$ cat src/rtl/inv_mix_columns_seq.sv
// Per-byte GF(2^8) products {09,0b,0d,0e} of one state byte, 0x1B reduction.
// Latency: combinational.
// Backpressure: none, pure function of its input.
module inv_mul_bytes (
    input  logic [7:0] a,
    output logic [7:0] m09,
    output logic [7:0] m0b,
    output logic [7:0] m0d,
    output logic [7:0] m0e
);
    function automatic logic [7:0] xt(input logic [7:0] b);
        return {b[6:0], 1'b0} ^ (b[7] ? 8'h1b : 8'h00);
    endfunction

    logic [7:0] x2, x4, x8;

    assign x2  = xt(a);
    assign x4  = xt(x2);
    assign x8  = xt(x4);
    assign m09 = x8 ^ a;
    assign m0b = x8 ^ x2 ^ a;
    assign m0d = x8 ^ x4 ^ a;
    assign m0e = x8 ^ x4 ^ x2;
endmodule

// Sequential AES InvMixColumns, COLS_PER_CYCLE columns per BUSY cycle.
// Latency: 4/COLS_PER_CYCLE BUSY cycles after the accept edge, then DONE.
// Backpressure: result held in DONE until out_ready; in_ready only in IDLE.
module inv_mix_columns_seq #(
    parameter int COLS_PER_CYCLE = 1
) (
    input  logic         clk,
    input  logic         rst_n,
    input  logic         in_valid,
    output logic         in_ready,
    input  logic [127:0] state_in,
    output logic         out_valid,
    input  logic         out_ready,
    output logic [127:0] state_out,
    output logic         busy
);
    if (COLS_PER_CYCLE != 1 && COLS_PER_CYCLE != 2 && COLS_PER_CYCLE != 4) begin : g_bad_cols
        $error("inv_mix_columns_seq: COLS_PER_CYCLE must be 1, 2 or 4");
    end

    // STEP wraps to 0 for 4 columns per cycle, so col stays at 0 there.
    localparam logic [1:0] STEP = 2'(COLS_PER_CYCLE % 4);
    localparam logic [1:0] LAST = 2'(4 - COLS_PER_CYCLE);

    typedef enum logic [1:0] {IDLE, BUSY, DONE} fsm_t;

    fsm_t         state_q, state_d;
    logic [1:0]   col_q, col_d;
    logic         rdy_en_q;
    logic [127:0] work_q;
    logic [31:0]  res_q   [4];
    logic [31:0]  wcol    [4];
    logic [31:0]  col_res [COLS_PER_CYCLE];
    logic [1:0]   col_idx [COLS_PER_CYCLE];
    logic         accept;

    assign in_ready  = rdy_en_q && (state_q == IDLE);
    assign accept    = in_valid && in_ready;
    assign busy      = (state_q == BUSY);
    assign out_valid = (state_q == DONE);
    assign state_out = {res_q[0], res_q[1], res_q[2], res_q[3]};

    for (genvar c = 0; c < 4; c++) begin : g_wcol
        assign wcol[c] = work_q[127 - 32*c -: 32];
    end

    for (genvar k = 0; k < COLS_PER_CYCLE; k++) begin : g_col
        logic [7:0] s   [4];
        logic [7:0] p09 [4];
        logic [7:0] p0b [4];
        logic [7:0] p0d [4];
        logic [7:0] p0e [4];

        assign col_idx[k] = col_q + 2'(k);

        for (genvar b = 0; b < 4; b++) begin : g_byte
            assign s[b] = wcol[col_idx[k]][31 - 8*b -: 8];
            inv_mul_bytes u_mul (
                .a   (s[b]),
                .m09 (p09[b]),
                .m0b (p0b[b]),
                .m0d (p0d[b]),
                .m0e (p0e[b])
            );
        end

        assign col_res[k] = {p0e[0] ^ p0b[1] ^ p0d[2] ^ p09[3],
                             p09[0] ^ p0e[1] ^ p0b[2] ^ p0d[3],
                             p0d[0] ^ p09[1] ^ p0e[2] ^ p0b[3],
                             p0b[0] ^ p0d[1] ^ p09[2] ^ p0e[3]};
    end

    always_comb begin
        state_d = state_q;
        col_d   = col_q;
        unique case (state_q)
            IDLE: begin
                if (accept) begin
                    state_d = BUSY;
                    col_d   = '0;
                end
            end
            BUSY: begin
                if (col_q == LAST) begin
                    state_d = DONE;
                    col_d   = '0;
                end else begin
                    col_d = col_q + STEP;
                end
            end
            DONE: begin
                if (out_ready) state_d = IDLE;
            end
            default: begin
                state_d = IDLE;
                col_d   = '0;
            end
        endcase
    end

    always_ff @(posedge clk or negedge rst_n) begin
        if (!rst_n) begin
            state_q  <= IDLE;
            col_q    <= '0;
            rdy_en_q <= 1'b0;
            work_q   <= '0;
            for (int i = 0; i < 4; i++) res_q[i] <= '0;
        end else begin
            state_q  <= state_d;
            col_q    <= col_d;
            rdy_en_q <= 1'b1;
            if (accept) work_q <= state_in;
            if (state_q == BUSY) begin
                for (int k = 0; k < COLS_PER_CYCLE; k++) res_q[col_idx[k]] <= col_res[k];
            end
        end
    end
endmodule

$ cat config.mk
export PLATFORM = asap7
export DESIGN_NAME = inv_mix_columns_seq
export DESIGN_NICKNAME = d
export VERILOG_FILES = /design/src/rtl/inv_mix_columns_seq.sv
export SDC_FILE = /design/constraint.sdc
export NUM_CORES = 1
export LEC_CHECK = 0
export BUFFER_PORTS_ARGS = -buffer_cell BUFx2_ASAP7_75t_R
export CORE_AREA = 1.2 1.2 20.5 20.7
export CORNER = BC
export CTS_CLUSTER_SIZE = 28
export DETAILED_ROUTE_END_ITERATION = 7
export DIE_AREA = 0 0 21.7 21.9
export HOLD_SLACK_MARGIN = 10.0
export PLACE_DENSITY_LB_ADDON = 0.12
export SLEW_MARGIN = 10
export SYNTH_ARGS = -nofsm -noshare
export SYNTH_HDL_FRONTEND = slang
export SYNTH_SLANG_ARGS = --single-unit
$ cat constraint.sdc
# times in ps, capacitances in fF
create_clock -name clk -period 420 [get_ports clk]
set_clock_uncertainty 5 [all_clocks]
set_input_delay 84 -clock clk [delete_from_list [all_inputs] [get_ports clk]]
set_output_delay 84 -clock clk [all_outputs]
set_load 2 [all_outputs]
==> metrics.md <==
| Metric | Value |
|---|---|
| Routed wire per std cell | 2.216 µm |
| Crit path max-delay cell type | OA211x2 |
| Worst slew margin | 52.09% |
| Synthesized area | 213.3 µm² |
| M2 WL | 1726 µm |
| Final nets | 2,072 |
| Adder-Cell Fraction of Synth Area | 0% |
| CP Launch Type | register |
| Detail Route Antenna Nets | 0 |
| M3 Wirelength | 2196 µm |
| Commonest non-fill, non-tap cells in the layout | BUFx2, TIEHIx1, DFFASRHQNx1 |
| Final setup fails | 0 |
| Largest net degree at the start of global routing | 75 |
| Vias/cell | 6.823 |
| # DRC | 0 |
| Bufs and invs on worst path | 1 |
| CTS Hold Bufs | 0 |
| Compound-Gate Fraction of Synth Area | 15.20% |
| # port buffers | 262 |
| Clk Latency, worst-skew pair | 76 ps |
| Max Cap Viol | 0 |
| Num CTS Buffers | 29 |
| Xor/xnor share of the synthesized area | 15.94% |
| Cell count after synthesis | 1,436 |
| Antenna Cells | 0 |
| CTS tree | done |
| Global-route wire length before repair | 7139 µm |
| Total track usage | 11.51% |
| Worst path cell trace | BUFx6f > OA211x2 > NOR2x2 > XOR2x2 > XNOR2x2 > XNOR2x2 > XNOR2x1 > XNOR2x1 > OA21x2 |
| GPL Wtd Cong | 0.5847 |
| Grt total ovfl | 0 |
| Data required, critical path | 474 ps |
| Simple-gate portion of the synthesized area | 15.18% |
| Final non-filler cell total | 2,097 |
| Status | finished, final reports clean |
| Layout cell share with drive strength beyond 1 | 37.03% |
| Largest delay share family, worst path | XOR/XNOR gates |
| CP Class | register to register |
| Worst Setup End Kind | register |
| # fillers | 2,028 |
| Util after Layout | 68.22% |
| Hold WC Path Type | input pin to register |
| Via count | 14,308 |
| Mapped Avg Cell Area | 0.1485 µm² |
| Setup bufs post-CTS | 0 |
| Arrival @ worst endpoint | 429 ps |
| Synthesis-to-layout area growth | 17.88% |
| Final period utilization | 89.15% |
| Sequential fraction of the synthesis area | 46.39% |
| Total instance count after detailed placement | 2,038 |
| DRT iter0 DRCs | 381 |
| RSZ-0062 raised after global routing | false |
| Clk slew on worst S/H paths | 13 ps |
| Synth unique cells | 25 |
| Setup TNS | 0 ps |
| Yosys warning total | 1 |
| Clk root buf | BUFx4 |
| Die Ht | 21.90 µm |
| Clock Sink Count | 261 |
| FMAX | 2671 MHz |
| Fin crit period | 374.4 ps |
| Row count | 71 |
| Final wirelength | 4647 µm |
| Die Area | 475.2 µm² |
| Hold Fails Final Rpt | 0 |
| IO Pins | 263 |
| Via count of the first global-routing pass | 12,858 |
| WL M4 | 575 µm |
| Commonest non-fill, non-tap cell in the layout | BUFx2 |
| H-tree depth | 1 |
| FF+latch count, synth | 261 |
| Slew @ Worst Pin | 153.3 ps |
| CP max stage delay | 53 ps |
| Die X | 21.70 µm |
| Starting Density | 57.87% |
| Pre-antenna DRT Iters | 4 |
| Main combinational cell family by area after synthesis | XOR/XNOR gates |
| Final max-slew violation count | 0 |
| Buffer depth of the longest clock path | 3 |
| Core ar. | 368.5 µm² |
| CTS-repair resized insts | 0 |
| DP HPWL | 3522 µm |
| CP max FO | 61 |
final cells by class:
type	count	area (µm²)	share of cell area, %
multi-input cells	895	98.95	39.36
flip-flops and latches	261	98.94	39.36
repair buffers	297	22.54	8.966
tie cells	262	11.46	4.558
inverters	194	8.500	3.381
clock buffers	46	6.867	2.732
well taps	142	4.141	1.647
flip-flops by register name, indices dropped and copies added, names as in the netlist:
| register | cells |
|---|---|
| state_out | 128 |
| state_q | 2 |
| rdy_en_q | 1 |
| col_q | 2 |
| wcol | 128 |
cells in the mapped netlist, drive strengths merged:
cell       instances  share of area [%]
AND2               2              0.082
XNOR2            173                 13
TIEHI              1              0.021
OR2                5               0.21
NOR2              97                4.4
NAND2            190                7.8
OA21             129                6.2
INV              194                4.0
OA211             61                3.3
OR4                4               0.19
BUF               85                3.3
AO32               2               0.11
DFFASRHQN        261                 46
XOR2              35                2.7
OAI21              3               0.16
AND3              62                2.5
AO21             132                5.4
per-layer routing:
metal	GRT usage, %	share of wire (%)
M5	2.320	3.2
M7	0	0
M3	22.60	47
M2	28.41	37
M4	3.326	12
M6	0	0
kinds of logic (layout without fill, tap and decap cells):
group | after synthesis | in the layout
and+or+nand+nor | 360 | 360
AOI/OAI and AO/OA | 327 | 327
buffers and inverters | 279 | 537
DFF | 261 | 261
xor gates and xnor gates | 208 | 208
other | 1 | 262
final timing paths:
check | startpoint | end | slack (ps) | cells past startpoint
setup / recovery | col_q[0]$_DFFE_PN0P_ | state_out[78]$_DFFE_PN0P_ | 46 | 9
hold / removal | state_in[120] | wcol[120]$_DFFE_PN0P_ | 15 | 2
setup reg to reg | col_q[0]$_DFFE_PN0P_ | state_out[78]$_DFFE_PN0P_ | 46 | 9
hold reg to reg | wcol[28]$_DFFE_PN0P_ | wcol[28]$_DFFE_PN0P_ | 43 | 2
max in group asynchronous | rst_n | wcol[107]$_DFFE_PN0P_ | 284 | 3
min in group asynchronous | rst_n | state_out[12]$_DFFE_PN0P_ | 20 | 2
stage by stage:
step	instance area [µm²]	hold slack, ps	setup slack, ps
detailed placement	243.6	42.35	83.33
global placement	243.6	42.32	88.02
CTS	250.5	10.74	78.94
floorplan	224.7	41.08	111.0
finish	251.4	15.43	45.58
global route	251.4	10.02	60.90
Power is left out: the tool's default activity adds up to more than one toggle a clock period on the data nets, which glitch-free logic cannot reach.
